[src/rtl/ram16x8_bist.sv]
// rtl/ram16x8_bist.sv - two-pass pattern BIST initiator for a 16x8 synchronous RAM
// Writes SEED^{a,a} then reads and compares, then repeats with the inverted pattern.
module ram16x8_bist #(
  parameter logic [7:0] SEED   = 8'h55,
  parameter int         RD_LAT = 1
) (
  input  logic       clock,
  input  logic       rst_n,
  input  logic       start,
  output logic [7:0] wr_data,
  output logic [3:0] w_addr,
  output logic       wen,
  output logic [3:0] r_addr,
  output logic       ren,
  input  logic [7:0] dout,
  output logic       busy,
  output logic       done,
  output logic       pass,
  output logic [5:0] err_cnt,
  output logic [3:0] first_err_addr
);

  typedef enum logic [2:0] {IDLE, W0, R0, D0, W1, R1, D1, FIN} state_t;
  localparam logic [3:0] DRAIN_LAST = 4'(RD_LAT - 1);

  state_t      state_q;
  logic [3:0]  cnt_q;
  logic [7:0]  wr_data_q;
  logic [3:0]  w_addr_q;
  logic        wen_q;
  logic [3:0]  r_addr_q;
  logic        ren_q;
  logic [7:0]  rexp_q;
  logic        busy_q;
  logic        done_q;
  logic        pass_q;
  logic [5:0]  err_cnt_q;
  logic [3:0]  first_err_q;

  logic [RD_LAT-1:0] vld_q;
  logic [7:0]        exp_q [RD_LAT];
  logic [3:0]        adr_q [RD_LAT];

  logic              mism;
  logic [5:0]        err_cnt_d;
  logic [3:0]        first_err_d;

  function automatic logic [7:0] pat(input logic [3:0] a, input logic inv);
    return (SEED ^ {a, a}) ^ {8{inv}};
  endfunction

  // Tagged expected data emerges from the last stage on the edge dout is valid.
  always_comb begin
    mism        = vld_q[RD_LAT-1] && (dout != exp_q[RD_LAT-1]);
    err_cnt_d   = err_cnt_q + {5'd0, mism};
    first_err_d = (mism && err_cnt_q == 6'd0) ? adr_q[RD_LAT-1] : first_err_q;
  end

  always_ff @(posedge clock or negedge rst_n) begin
    if (!rst_n) begin
      vld_q <= '0;
      for (int i = 0; i < RD_LAT; i++) begin
        exp_q[i] <= '0;
        adr_q[i] <= '0;
      end
    end else begin
      vld_q[0] <= ren_q;
      exp_q[0] <= rexp_q;
      adr_q[0] <= r_addr_q;
      for (int i = 1; i < RD_LAT; i++) begin
        vld_q[i] <= vld_q[i-1];
        exp_q[i] <= exp_q[i-1];
        adr_q[i] <= adr_q[i-1];
      end
    end
  end

  always_ff @(posedge clock or negedge rst_n) begin
    if (!rst_n) begin
      state_q     <= IDLE;
      cnt_q       <= '0;
      wr_data_q   <= '0;
      w_addr_q    <= '0;
      wen_q       <= 1'b0;
      r_addr_q    <= '0;
      ren_q       <= 1'b0;
      rexp_q      <= '0;
      busy_q      <= 1'b0;
      done_q      <= 1'b0;
      pass_q      <= 1'b0;
      err_cnt_q   <= '0;
      first_err_q <= '0;
    end else begin
      done_q      <= 1'b0;
      wen_q       <= 1'b0;
      ren_q       <= 1'b0;
      err_cnt_q   <= err_cnt_d;
      first_err_q <= first_err_d;
      case (state_q)
        IDLE: if (start) begin
          state_q     <= W0;
          busy_q      <= 1'b1;
          pass_q      <= 1'b0;
          err_cnt_q   <= '0;
          first_err_q <= '0;
          cnt_q       <= '0;
          wen_q       <= 1'b1;
          w_addr_q    <= '0;
          wr_data_q   <= pat(4'd0, 1'b0);
        end
        W0, W1: begin
          if (cnt_q == 4'd15) begin
            state_q  <= (state_q == W0) ? R0 : R1;
            cnt_q    <= '0;
            ren_q    <= 1'b1;
            r_addr_q <= '0;
            rexp_q   <= pat(4'd0, state_q == W1);
          end else begin
            cnt_q     <= cnt_q + 4'd1;
            wen_q     <= 1'b1;
            w_addr_q  <= cnt_q + 4'd1;
            wr_data_q <= pat(cnt_q + 4'd1, state_q == W1);
          end
        end
        R0, R1: begin
          if (cnt_q == 4'd15) begin
            state_q <= (state_q == R0) ? D0 : D1;
            cnt_q   <= '0;
          end else begin
            cnt_q    <= cnt_q + 4'd1;
            ren_q    <= 1'b1;
            r_addr_q <= cnt_q + 4'd1;
            rexp_q   <= pat(cnt_q + 4'd1, state_q == R1);
          end
        end
        D0: begin
          if (cnt_q == DRAIN_LAST) begin
            state_q   <= W1;
            cnt_q     <= '0;
            wen_q     <= 1'b1;
            w_addr_q  <= '0;
            wr_data_q <= pat(4'd0, 1'b1);
          end else begin
            cnt_q <= cnt_q + 4'd1;
          end
        end
        D1: begin
          if (cnt_q == DRAIN_LAST) begin
            state_q <= FIN;
            cnt_q   <= '0;
            busy_q  <= 1'b0;
            done_q  <= 1'b1;
            pass_q  <= (err_cnt_d == 6'd0);
          end else begin
            cnt_q <= cnt_q + 4'd1;
          end
        end
        FIN:     state_q <= IDLE;
        default: state_q <= IDLE;
      endcase
    end
  end

  assign wr_data        = wr_data_q;
  assign w_addr         = w_addr_q;
  assign wen            = wen_q;
  assign r_addr         = r_addr_q;
  assign ren            = ren_q;
  assign busy           = busy_q;
  assign done           = done_q;
  assign pass           = pass_q;
  assign err_cnt        = err_cnt_q;
  assign first_err_addr = first_err_q;

endmodule

[config.mk]
export PLATFORM = asap7
export DESIGN_NAME = ram16x8_bist
export DESIGN_NICKNAME = d
export VERILOG_FILES = /design/src/rtl/ram16x8_bist.sv
export SDC_FILE = /design/constraint.sdc
export NUM_CORES = 1
export LEC_CHECK = 0
export ABC_AREA = 1
export BUFFER_PORTS_ARGS = -buffer_cell BUFx4_ASAP7_75t_R
export CORE_MARGIN = 0.75
export CORE_UTILIZATION = 64
export CORNER = TC
export CTS_BUF_LIST = BUFx8_ASAP7_75t_R
export DETAILED_ROUTE_END_ITERATION = 10
export PLACE_DENSITY = 0.94
export SYNTH_ARGS = -nofsm -noshare
export SYNTH_HDL_FRONTEND = slang
export SYNTH_SLANG_ARGS = --single-unit
[constraint.sdc]
# times in ps, capacitances in fF
create_clock -name clock -period 480 [get_ports clock]
set_input_delay 0 -clock clock [delete_from_list [all_inputs] [get_ports clock]]
set_output_delay 0 -clock clock [all_outputs]
set_load 1 [all_outputs]
-- Word-level counts from Yosys, hierarchy flattened
Cells that the tools add are included.
- bits in registers: 59
- bits in latches: 0
- RAM bits: 0
- ROM bits: 0
- input bits: 11
- memories: 0
- add/sub/neg operators: 2
- multiply operators: 0
- divide/modulo/power cells: 0
- $lt $le $gt $ge: 0
- equality and inequality tests: 16
- shifts and indexed selects: 0
- mux-type cells: 42
- bitwise logic cells: 4
- reduce and logical (&&, ||, !) cells: 19
- operators with widths (operator ; number):
    $mux 8 ; 5
    $mux 4 ; 9
    $pmux 4 s3 ; 2
    $pmux 8 s3 ; 1
    $mux 3 ; 7
    $pmux 3 s6 ; 1
    $pmux 8 s2 ; 1
    $xor 8x8->8 ; 2
    $ne 2x2->1 const B ; 7
    $eq 3x3->1 const B ; 4
    $logic_not 6->1 ; 2
    $mux 6 ; 2
    $mux 1 ; 9
    $ne 8x8->1 ; 1
    $not 4->4 ; 2
    $pmux 4 s2 ; 1
    $add 6x1->6 ; 1
    $eq 3x2->1 const B ; 2
    $pmux 1 s2 ; 3
    $reduce_and 3->1 ; 2
    $reduce_bool 3->1 ; 2
    $reduce_or 2->1 ; 3
    $reduce_and 5->1 ; 1
    $add 4x1->4 const B ; 1
    other kinds (10) ; 12

-- Longest topological paths before layout
Gate-level depths: netlist (run 1).
- depth in word-level cells: 6
- mapped depth: 10

-- Worst setup path before layout (run 1)
OpenSTA, ideal clock, no wires.
- path type: reg-to-reg
- from: register state_q[0]
- to: register wr_data_q[3], in the netlist wr_data[3]
- library setup time: 26.9 ps
- data arrival time: 263.9 ps
- data required time: 453.1 ps
- setup slack: 189.2 ps
- cell stages (with the launch flop): 10
- path through: DFFASRHQNx1 INVx2 AND3x2 NOR2x2 INVx2 AND2x4 INVx4 AO22x2 AO21x1 OAI21x1
- cells in the longest elaborated chain, start to end: 4
- elaborated cells on any way between the ends: 13
- classes of those cells: 6 x eq/ne; 2 x mux; 1 x bitwise; 4 x reduce/logical
- RTL lines (element ; line ; source):
    start: declaration ; 26 ; state_t state_q;
    start signal: assignment ; 113 ; state_q <= (state_q == W0) ? R0 : R1;
    start signal: assignment ; 127 ; state_q <= (state_q == R0) ? D0 : D1;
    $eq 3x3->1 or $eq 3x1->1 (tied branches) ; 99, 122 ;
    $xor 8x8->8 or $reduce_or 2->1 (tied branches) ; 49, 99 ;
    $mux 8, or another cell as far along ; 112 ; if (cnt_q == 4'd15) begin
    $pmux 8 s3 or $reduce_and 4->1 (tied branches) ; -- ;
    end signal: assignment ; 109 ; wr_data_q <= pat(4'd0, 1'b0);
    end signal: assignment ; 122 ; wr_data_q <= pat(cnt_q + 4'd1, state_q == W1);
    end signal: assignment ; 142 ; wr_data_q <= pat(4'd0, 1'b1);
    end: declaration ; 28 ; logic [7:0] wr_data_q;
Parallel ways exist; a longest one is shown, timed or not. The select of a mux whose other input is x is not followed.
A chain may end at the register's enable or synchronous reset.

-- Worst setup path after layout (run 1)
- from: register cnt_q[0]
- to: register wr_data_q[3], in the netlist wr_data[3]
- cells in the longest elaborated chain, start to end: 4
- elaborated cells on any way between the ends: 9
- classes of those cells: 1 x add/sub; 3 x eq/ne; 2 x mux; 1 x bitwise; 2 x reduce/logical
- RTL lines (element ; line ; source):
    start: declaration ; 27 ; logic [3:0] cnt_q;
    start signal: assignment ; 119 ; cnt_q <= cnt_q + 4'd1;
    start signal: assignment ; 130 ; cnt_q <= cnt_q + 4'd1;
    start signal: assignment ; 144 ; cnt_q <= cnt_q + 4'd1;
    $add 4x1->4 ; 122 ;
    $xor 8x8->8 ; 49 ; return (SEED ^ {a, a}) ^ {8{inv}};
    $mux 8 ; 112 ;
    $pmux 8 s3 ; 99 ; case (state_q)
Parallel ways exist; a longest one is shown, timed or not. The select of a mux whose other input is x is not followed.

==> impl_metrics.csv, run 1 <==
group,metric,value,unit
run_status,status,"completed",
cells_and_area,nNetsFinal,381,
placement,placedCellCount,416,
synthesis,synth.top_cell.area_share,0.462,
synthesis,synth-seq-cells,47,
floorplanning,initial_core_util,0.661,
timing,setup_tns,0,ps
routing,vias_per_cell,6.10,
clock_tree,clk_pin_slew,19,ps
timing,period_needed,310,ps
synthesis,ys_warn_count,1,
synthesis,ys_types,33,
synthesis,synth_seq_area_share,0.462,
floorplanning,die_h,9.27,um
timing,skew,3.32,ps
timing,hold_viol,0,
worst_setup_path,cp_max_fo,11,
clock_tree,cts_tree,"done",
placement,place_hpwl,491,um
synthesis,synth_area,38.6,um2
clock_tree,clk_latency,49,ps
timing,drv_slew,0,
cells_and_area,regArea,17.8,um2
synthesis,synthFlopType,"DFFASRHQNx1",
worst_setup_path,required,510,ps
clock_tree,cts_num_sinks,47,
grt,grt_pass1_vias,2495,
cells_and_area,syn2layout_area_growth,22.4,%
timing,rsz0062_at_grt,"false",
job,drv_cap,0,
cells_and_area,fillers,293,
floorplanning,rows,28,
routing,vias,2606,
clock_tree,clockRootBuffer,"BUFx8",
synthesis,yosys-top-cells-count,"59 x INVx1, 47 x DFFASRHQNx1, 26 x NAND2x1, 22 x NOR2x1, 20 x OAI21x1",
timing,worst_hold_slack,7.17,ps
placement,gp_congestion,0.563,
clock_tree,htreeDepth,2,
timing,worst_pin_slew,195,ps
grt,grt_max_degree,48,
timing,period_share,0.646,
clock_tree,clockBufferDepth,2,
floorplanning,core,58.4,um2
cells_and_area,instances_no_fill,427,
routing,wl_per_cell,1.42,um
synthesis,synth.avg_cell_area,0.138,um2
worst_setup_path,cp.arrival,340,ps
floorplanning,dieArea,85.8,um2
worst_setup_path,crit_type,"flip-flop to flip-flop",
synthesis,synthArstFlopShare,1.00,
timing,setup_viol,0,
clock_tree,cts_buffers,5,
synthesis,synth_top_area_cell,"DFFASRHQNx1",
cells_and_area,diodes,0,
timing,max_freq,3230,MHz
routing,dr.pass1.iters,4,
synthesis,synth_area_leaders,"DFFASRHQNx1 46%, INVx1 6.7%, OAI21x1 6.0%, NAND2x1 5.9%, NOR2x1 5.0%",
power,finalPower,0.458,mW
routing,drc,0,
floorplanning,boundaryPins,42,
cells_and_area,layout-drive-gt1-share,0.264,
timing,slew-limit-headroom,0.391,
synthesis,synthMostInstantiatedCell,"INVx1",
routing,routed_wirelength,605,um
routing,ant_nets,0,
power,p_per_area,9700,nW/um2
routing,drt_iter0_markers,41,
floorplanning,die_w,9.27,um
grt,grt.total_usage,0.0927,
worst_setup_path,cp-start-kind,"flip-flop",
grt,grt_pass1_wl,1060,um
placement,port_buffers,41,
power,leakage,33.0,nW
worst_setup_path,end_kind,"flip-flop",
grt,grt-ovfl-total,0,
power,peakVddDrop,3.18,mV
synthesis,syn_inst,279,
cells_and_area,multi_input_area,17.1,um2
worst_hold_path,hp-class,"input pin to flip-flop",
[worst max-delay path, cell delays in order (launching register included)]
cell         delay, ps
DFFASRHQNx1         98
NOR2x1              34
AND2x2              32
NAND2x1             24
AND2x4              27
INVx4               10
AO22x2              29
AO21x1              26
OAI21x1              8
[registers in the layout, summed over array words and instances (netlist names), 3 cells and up]
name / flops
rexp_q: 4
w_addr: 4
state_q: 3
first_err_addr: 4
exp_q: 4
wr_data: 4
cnt_q: 4
r_addr: 4
adr_q: 4
err_cnt: 6
[cells in the final DEF (no fill, tap or decap), types with 3 or more instances in the layout]
| master | instances |
|---|---|
| INVx1 | 59 |
| DFFASRHQNx1 | 47 |
| TIEHIx1 | 47 |
| BUFx4 | 41 |
| NAND2x1 | 26 |
| NOR2x1 | 22 |
| OAI21x1 | 20 |
| AOI21x1 | 12 |
| AO21x1 | 9 |
| INVx2 | 8 |
| AND3x1 | 7 |
| AND2x2 | 6 |
| OA211x2 | 6 |
| OR3x1 | 5 |
| AO32x1 | 5 |
| BUFx8 | 5 |
| AND3x2 | 4 |
| NOR3x1 | 4 |
| NOR2x2 | 4 |
| OA21x2 | 4 |
| AO22x1 | 4 |
| OA22x2 | 4 |
| AND2x4 | 3 |
| NAND3x1 | 3 |
| INVx4 | 3 |
| XOR2x2 | 3 |
| BUFx2 | 3 |
[cells by family after synthesis]
family	count (synthesis)	synth area share
other	1	0.00113
buffers and inverters	73	0.0929
and+or+nand+nor	88	0.230
AOI/OAI and AO/OA	66	0.197
DFF	47	0.462
xor gates and xnor gates	4	0.0170
[routing by layer]
layer / track usage / up-vias / wire length [um]
M3: 0.208 / 172 / 325
M5: 0.0193 / 0 / 17
M4: 0.0274 / 31 / 60
M2: 0.194 / 1389 / 201
M6: 0 / 0 / 0
M7: 0 / - / 0
M1: - / 1014 / -
[cell type report]
cell class              count  share of cell area
clock buffers               5              0.0185
clock inverters             3             0.00494
inverters                  67              0.0651
multi-input cells         158               0.363
flip-flops and latches     47               0.377
well taps                  56              0.0346
tie cells                  47              0.0435
repair buffers             44              0.0932
[worst paths after layout]
kind                              endpoint  slack [ps]  cells after the start      start
worst max-delay path            wr_data[3]         170                      8   cnt_q[0]
worst min-delay path            err_cnt[4]           7                      4      start
worst max register to register  wr_data[3]         170                      8   cnt_q[0]
worst min register to register    exp_q[4]          51                      1  rexp_q[4]
max in group asynchronous         exp_q[3]         414                      3      rst_n
min in group asynchronous         cnt_q[0]          22                      3      rst_n
[per-stage QoR]
step	util	area [um2]	setup slack [ps]
6_report	0.809	47.2	170
4_1_cts	0.809	47.2	172
3_5_place_dp	0.786	45.9	173
5_1_grt	0.809	47.2	159
3_3_place_gp	0.786	45.9	178
2_1_floorplan	-	40.6	189
[timing repair]
item | CTS | global route
endpoints found under the hold margin | 50 | 0
hold buffers | 3 | 0
resized for setup | 0 | 0
setup buffers | 0 | 0
[power breakdown]
| part | internal (mW) | leakage (nW) | switching, mW | total, mW |
|---|---|---|---|---|
| sequential | 0.126 | 7.97 | 0.0213 | 0.147 |
| clock | 0.0381 | 1.45 | 0.0386 | 0.0767 |
| combinational | 0.114 | 23.6 | 0.120 | 0.235 |
No activity file was read; power rests on OpenSTA's default activity.
==> run 2, diff against run 1 <==
--- a/config.mk
+++ b/config.mk
@@ -8,11 +8,11 @@
 export ABC_AREA = 1
 export BUFFER_PORTS_ARGS = -buffer_cell BUFx4_ASAP7_75t_R
 export CORE_MARGIN = 0.75
-export CORE_UTILIZATION = 64
+export CORE_UTILIZATION = 54
 export CORNER = TC
 export CTS_BUF_LIST = BUFx8_ASAP7_75t_R
 export DETAILED_ROUTE_END_ITERATION = 10
-export PLACE_DENSITY = 0.94
+export PLACE_DENSITY = 0.85
 export SYNTH_ARGS = -nofsm -noshare
 export SYNTH_HDL_FRONTEND = slang
 export SYNTH_SLANG_ARGS = --single-unit
==> constraint.sdc (replaced) <==
# times in ps, capacitances in fF
create_clock -name clock -period 260 [get_ports clock]
set_input_delay 0 -clock clock [delete_from_list [all_inputs] [get_ports clock]]
set_output_delay 0 -clock clock [all_outputs]
set_load 1 [all_outputs]
==> run 2 against run 1 <==
Against the previous run: die area grew 15%; utilization is 6.7 points lower; the flow now finishes with violations (negative setup slack); clock skew down 0.47 ps; highest routed layer unchanged.
==> impl_metrics.csv, run 2 (synthesis results as in run 1) <==
group,metric,value,unit
floorplanning,rows,31,
clock_tree,htreeDepth,2,
placement,place_hpwl,538,um
grt,grt_pass1_wl,1130,um
worst_setup_path,crit_type,"flip-flop to flip-flop",
cells_and_area,diodes,0,
floorplanning,dieArea,99.1,um2
grt,grt_pass1_vias,2729,
worst_setup_path,cp.arrival,305,ps
timing,setup_viol,17,
placement,port_buffers,41,
worst_setup_path,end_kind,"flip-flop",
cells_and_area,instances_no_fill,482,
timing,period_needed,272,ps
grt,use_m4,0.0232,
power,p_per_area,18600,nW/um2
floorplanning,initial_core_util,0.547,
placement,pre_cts_ws,-15.0,ps
grt,grt.total_usage,0.0876,
job,drv_cap,0,
routing,vias_per_cell,5.74,
cells_and_area,multi_input_area,17.6,um2
clock_tree,clk_pin_slew,18,ps
floorplanning,die_w,9.95,um
clock_tree,clockBufferDepth,2,
worst_setup_path,crit_top_cell,"NOR2x2",
timing,worst_pin_slew,208,ps
power,peakVddDrop,6.17,mV
worst_hold_path,hp-class,"input pin to flip-flop",
clock_tree,cts_buffers,5,
cells_and_area,layout-drive-gt1-share,0.367,
grt,grt_use_m3,0.208,
worst_setup_path,critPathTopFamily,"simple AND/OR/NAND/NOR gates",
routing,routed-wl-m3,379,um
grt,use_m2,0.167,
cells_and_area,regArea,17.8,um2
placement,gp_congestion,0.553,
grt,grt_max_degree,48,
floorplanning,boundaryPins,42,
worst_setup_path,cp_cell_sequence,"INVx2 -> AND3x2 -> NOR2x2 -> INVx2 -> AND2x2 -> OR3x2 -> NOR2x2 -> AOI21x1 -> NOR2x2",
routing,dr.pass1.iters,4,
cells_and_area,syn2layout_area_growth,35.6,%
clock_tree,clk_latency,49,ps
routing,vias,2766,
timing,period_share,1.04,
routing,drc,0,
run_status,status,"finished with violations",
routing,wl_per_cell,1.39,um
worst_setup_path,required,293,ps
cells_and_area,fillers,356,
timing,skew,2.85,ps
routing,wl_m4,50,um
timing,hold_viol,0,
routing,routed_wirelength,669,um
worst_setup_path,cp_max_fo,6,
worst_setup_path,cp.buffers_inverters,2,
clock_tree,cts_num_sinks,47,
timing,rsz0062_at_grt,"true",
timing,drv_slew,0,
grt,globalRoute.busiestLayer,"M3",
cells_and_area,nNetsFinal,430,
worst_setup_path,slowest_stage,"DFFASRHQNx1",
power,finalPower,0.974,mW
cells_and_area,final_common_cell,"INVx1",
worst_setup_path,max_stage_delay,78,ps
cells_and_area,final_cell_mix,"57 x INVx1, 47 x DFFASRHQNx1, 47 x TIEHIx1, 47 x BUFx3, 41 x BUFx4",
cells_and_area,largest_register_ffs,6,
timing,setup_tns,-84.8,ps
worst_setup_path,cp-start-kind,"flip-flop",
timing,worst_slack,-11.6,ps
timing,slew-limit-headroom,0.349,
grt,grt-ovfl-total,0,
floorplanning,core,70.5,um2
run_status,violations,"negative setup slack",
power,leakage,41.4,nW
placement,placedCellCount,459,
floorplanning,die_h,9.95,um
clock_tree,clockRootBuffer,"BUFx8",
routing,drt_iter0_markers,72,
clock_tree,cts_tree,"done",
routing,ant_nets,0,
routing,wirelength_m2,220,um
timing,max_freq,3680,MHz
-- run 2: path summary, 6_finish.rpt --
| kind | cells past startpoint | slack (ps) | to | start |
|---|---|---|---|---|
| hold / removal | 4 | 9 | err_cnt[4] | start |
| min in group asynchronous | 3 | 20 | state_q[0] | rst_n |
| setup reg to reg | 9 | -12 | state_q[2] | state_q[0] |
| hold reg to reg | 1 | 48 | vld_q | ren |
| max in group asynchronous | 3 | 190 | w_addr[3] | rst_n |
| setup / recovery | 9 | -12 | state_q[2] | state_q[0] |
-- run 2: worst register-to-register path: cells and delay by family (launching register included) --
family / cells / stage delay [ps]
buf+inv: 2 / 33
compound gates: 1 / 16
flops: 1 / 78
simple gates: 6 / 129
-- run 2: area by class of cell --
class / count / area share
clock buffer: 5 / 0.0167
clock inverter: 3 / 0.00446
inverter: 67 / 0.0593
multi-input combinational: 158 / 0.335
sequential: 47 / 0.340
tap: 62 / 0.0346
tie: 47 / 0.0393
timing repair buffer: 93 / 0.170
-- run 2: report_power, final --
group / switching [mW] / total (mW) / internal (mW)
clock: 0.0719 / 0.143 / 0.0707
sequential: 0.0307 / 0.263 / 0.232
combinational: 0.260 / 0.569 / 0.308
total: 0.363 / 0.974 / 0.611
-- run 2: metal layers --
layer,up-vias,part of all wire
M7,-,0
M6,0,0
M5,0,0.028
M4,30,0.075
M3,125,0.57
M2,1498,0.33
M1,1113,-
-- run 2: metrics by stage --
step                       util  hold WS (ps)  cell area, um2
final                     0.742          9.23            52.3
after global routing      0.742          9.58            52.3
after CTS                 0.737          8.57            51.9
after detailed placement  0.703          25.7            49.6
after global placement    0.703          24.8            49.6
after floorplan               -         -21.2            40.8
-- run 2: repair_timing --
item                                    in CTS  in global routing
pin swaps                                   17                  7
hold endpoints to repair                    47                  0
endpoints found under the setup margin      19                 33
resized for setup                            3                  6
hold buffers                                 2                  0
setup buffers                               11                  2
==> run 3, diff against run 2 <==
--- a/config.mk
+++ b/config.mk
@@ -7,11 +7,11 @@
 export LEC_CHECK = 0
 export ABC_AREA = 1
 export BUFFER_PORTS_ARGS = -buffer_cell BUFx4_ASAP7_75t_R
-export CORE_MARGIN = 0.75
 export CORE_UTILIZATION = 54
 export CORNER = TC
 export CTS_BUF_LIST = BUFx8_ASAP7_75t_R
 export DETAILED_ROUTE_END_ITERATION = 10
+export GPL_TIMING_DRIVEN = 0
 export PLACE_DENSITY = 0.85
 export SYNTH_ARGS = -nofsm -noshare
 export SYNTH_HDL_FRONTEND = slang
==> run 3 against run 2 <==
Against the previous run: critical path type unchanged; the run still ends with negative setup slack unresolved; fmax shrank 2.0%; register-to-register slack lost 6 ps; combinational power grew 2%; setup slack lost 5.6 ps; die area grew 10%; utilization shrank 0.29 points; via count grew 2.5%; cell count shrank 1.9%; clock skew is essentially flat; count of clock-buffer cells in the layout is the same; critical endpoint unchanged.
==> impl_metrics.csv, run 3 (synthesis results as in run 1) <==
group,metric,value,unit
worst_setup_path,cp_cell_sequence,"BUFx3 -> AND3x4 -> NOR2x2 -> INVx2 -> AND2x4 -> OR3x2 -> NOR2x2 -> AOI21x1 -> NOR2x2",
worst_setup_path,cp-endpoint,"state_q[2]",
clock_tree,clockRootBuffer,"BUFx8",
floorplanning,rows,31,
cells_and_area,multi_input_area,18.0,um2
worst_setup_path,critPathTopFamily,"simple AND/OR/NAND/NOR gates",
routing,routed_wirelength,736,um
timing,setup_tns,-126,ps
clock_tree,cts_tree,"done",
placement,port_buffers,41,
cells_and_area,finish.instance_area,52.1,um2
floorplanning,dieArea,109,um2
cells_and_area,final_util,0.739,
power,p_per_area,18800,nW/um2
grt,grt.total_usage,0.0815,
cells_and_area,diodes,0,
floorplanning,die_h,10.5,um
timing,max_freq,3610,MHz
worst_setup_path,crit_type,"flip-flop to flip-flop",
cells_and_area,syn2layout_area_growth,35.1,%
floorplanning,initial_core_util,0.547,
placement,gp_congestion,0.500,
worst_setup_path,cp_max_fo,4,
grt,grt-ovfl-total,0,
worst_setup_path,cp-start-kind,"flip-flop",
worst_setup_path,max_stage_delay,74,ps
power,leakage,40.7,nW
worst_setup_path,crit_top_cell,"NOR2x2",
cells_and_area,largest_register_ffs,6,
worst_setup_path,r2r-end,"state_q[2]",
worst_setup_path,cp.arrival,311,ps
worst_setup_path,cp.depth,9,
timing,worst_slack,-17.2,ps
run_status,violations,"negative setup slack",
clock_tree,cts_buffers,5,
timing,drv_slew,0,
clock_tree,cts_num_sinks,47,
worst_setup_path,rr_startpoint,"state_q[2]",
grt,grt_max_degree,48,
run_status,status,"finished with violations",
worst_setup_path,cp.buffers_inverters,2,
cells_and_area,final_cell_mix,"55 x INVx1, 47 x DFFASRHQNx1, 47 x TIEHIx1",
placement,place_hpwl,522,um
cells_and_area,layout-drive-gt1-share,0.365,
cells_and_area,final_common_cell,"INVx1",
worst_setup_path,setup.worst_path.start,"state_q[2]",
worst_setup_path,rrSetupSlack,-17,ps
cells_and_area,regArea,17.8,um2
timing,period_needed,277,ps
timing,worst_hold_slack,22.2,ps
routing,ant_nets,0,
power,peakVddDrop,6.14,mV
routing,drc,0,
routing,vias,2836,
cells_and_area,nNetsFinal,421,
floorplanning,boundaryPins,42,
worst_setup_path,end_kind,"flip-flop",
placement,placed_area,46.8,um2
clock_tree,clockBufferDepth,2,
floorplanning,die_w,10.5,um
routing,wl_per_cell,1.56,um
clock_tree,htreeDepth,2,
routing,vias_per_cell,6.00,
timing,slew-limit-headroom,0.362,
timing,period_share,1.07,
clock_tree,clk_pin_slew,18,ps
cells_and_area,fillers,318,
timing,worst_pin_slew,204,ps
routing,drt_iter0_markers,51,
timing,rsz0062_at_grt,"true",
timing,setup_viol,17,
routing,dr.pass1.iters,3,
power,finalPower,0.979,mW
job,drv_cap,0,
timing,hold_viol,0,
timing,skew,2.87,ps
grt,grt_pass1_vias,2708,
worst_setup_path,r2r_cells,9,
worst_hold_path,hp-class,"input pin to asynchronous set/reset pin",
grt,grt_pass1_wl,1180,um
worst_setup_path,required,293,ps
floorplanning,core,70.5,um2
worst_setup_path,slowest_stage,"DFFASRHQNx1",
clock_tree,clk_latency,49,ps
[run 3: cell types whose count changed in the layout (fill, tap and decap cells not counted), sizes merged]
| cell | previous run | this run |
|---|---|---|
| BUF | 98 | 89 |
[run 3: report_power, final]
part           switching, mW  total, mW  internal (mW)  leakage, nW
Combinational          0.275      0.579          0.304         31.3
Clock                 0.0725      0.143         0.0707         1.45
Sequential            0.0256      0.258          0.232         7.97
Total                  0.373      0.979          0.607         40.7
[run 3: per-layer routing]
layer  vias up  track usage  routed length [um]
M7           -            0                   0
M6           0            0                   0
M5           2       0.0207                  22
M4          30       0.0184                  59
M3         168        0.192                 413
M2        1541        0.162                 241
M1        1095            -                   -
[run 3: worst reg2reg max path, delay by kind of cell (launching register included)]
| family | cells | stage delay [ps] |
|---|---|---|
| DFF | 1 | 74 |
| and+or+nand+nor | 6 | 132 |
| buffers and inverters | 2 | 41 |
| AOI/OAI and AO/OA | 1 | 15 |
[run 3: how the worst min path moves through the flow]
stage / startpoint / cells after the start / to
after global placement: rst_n / 1 / rexp_q[5]
final: rst_n / 3 / cnt_q[1]
after CTS: start / 4 / err_cnt[5]
after global routing: start / 5 / err_cnt[4]
after detailed placement: rst_n / 1 / rexp_q[4]
after floorplan: rst_n / 0 / adr_q[0]
[run 3: metrics by stage]
| step | instances | setup WS (ps) |
|---|---|---|
| after floorplan | 325 | -23.8 |
| after global placement | 428 | -40.7 |
| after detailed placement | 428 | -42.4 |
| after CTS | 465 | -15.7 |
| after global routing | 473 | -24.1 |
| final | 473 | -17.2 |
[run 3: timing repair]
| item | in CTS | in global routing |
|---|---|---|
| setup buffers | 26 | 8 |
| hold endpoints to repair | 50 | 0 |
| setup endpoints to repair | 30 | 24 |
| resized for setup | 9 | 12 |
| pin swaps | 18 | 19 |
| hold buffers | 3 | 0 |
[run 3: layout make-up]
type | instances | area share
well taps | 62 | 0.0347
flip-flops and latches | 47 | 0.342
inverters | 67 | 0.0613
multi-input cells | 158 | 0.345
tie cells | 47 | 0.0394
clock buffers | 5 | 0.0168
clock inverters | 3 | 0.00448
repair buffers | 78 | 0.147
plain buffers | 6 | 0.00979
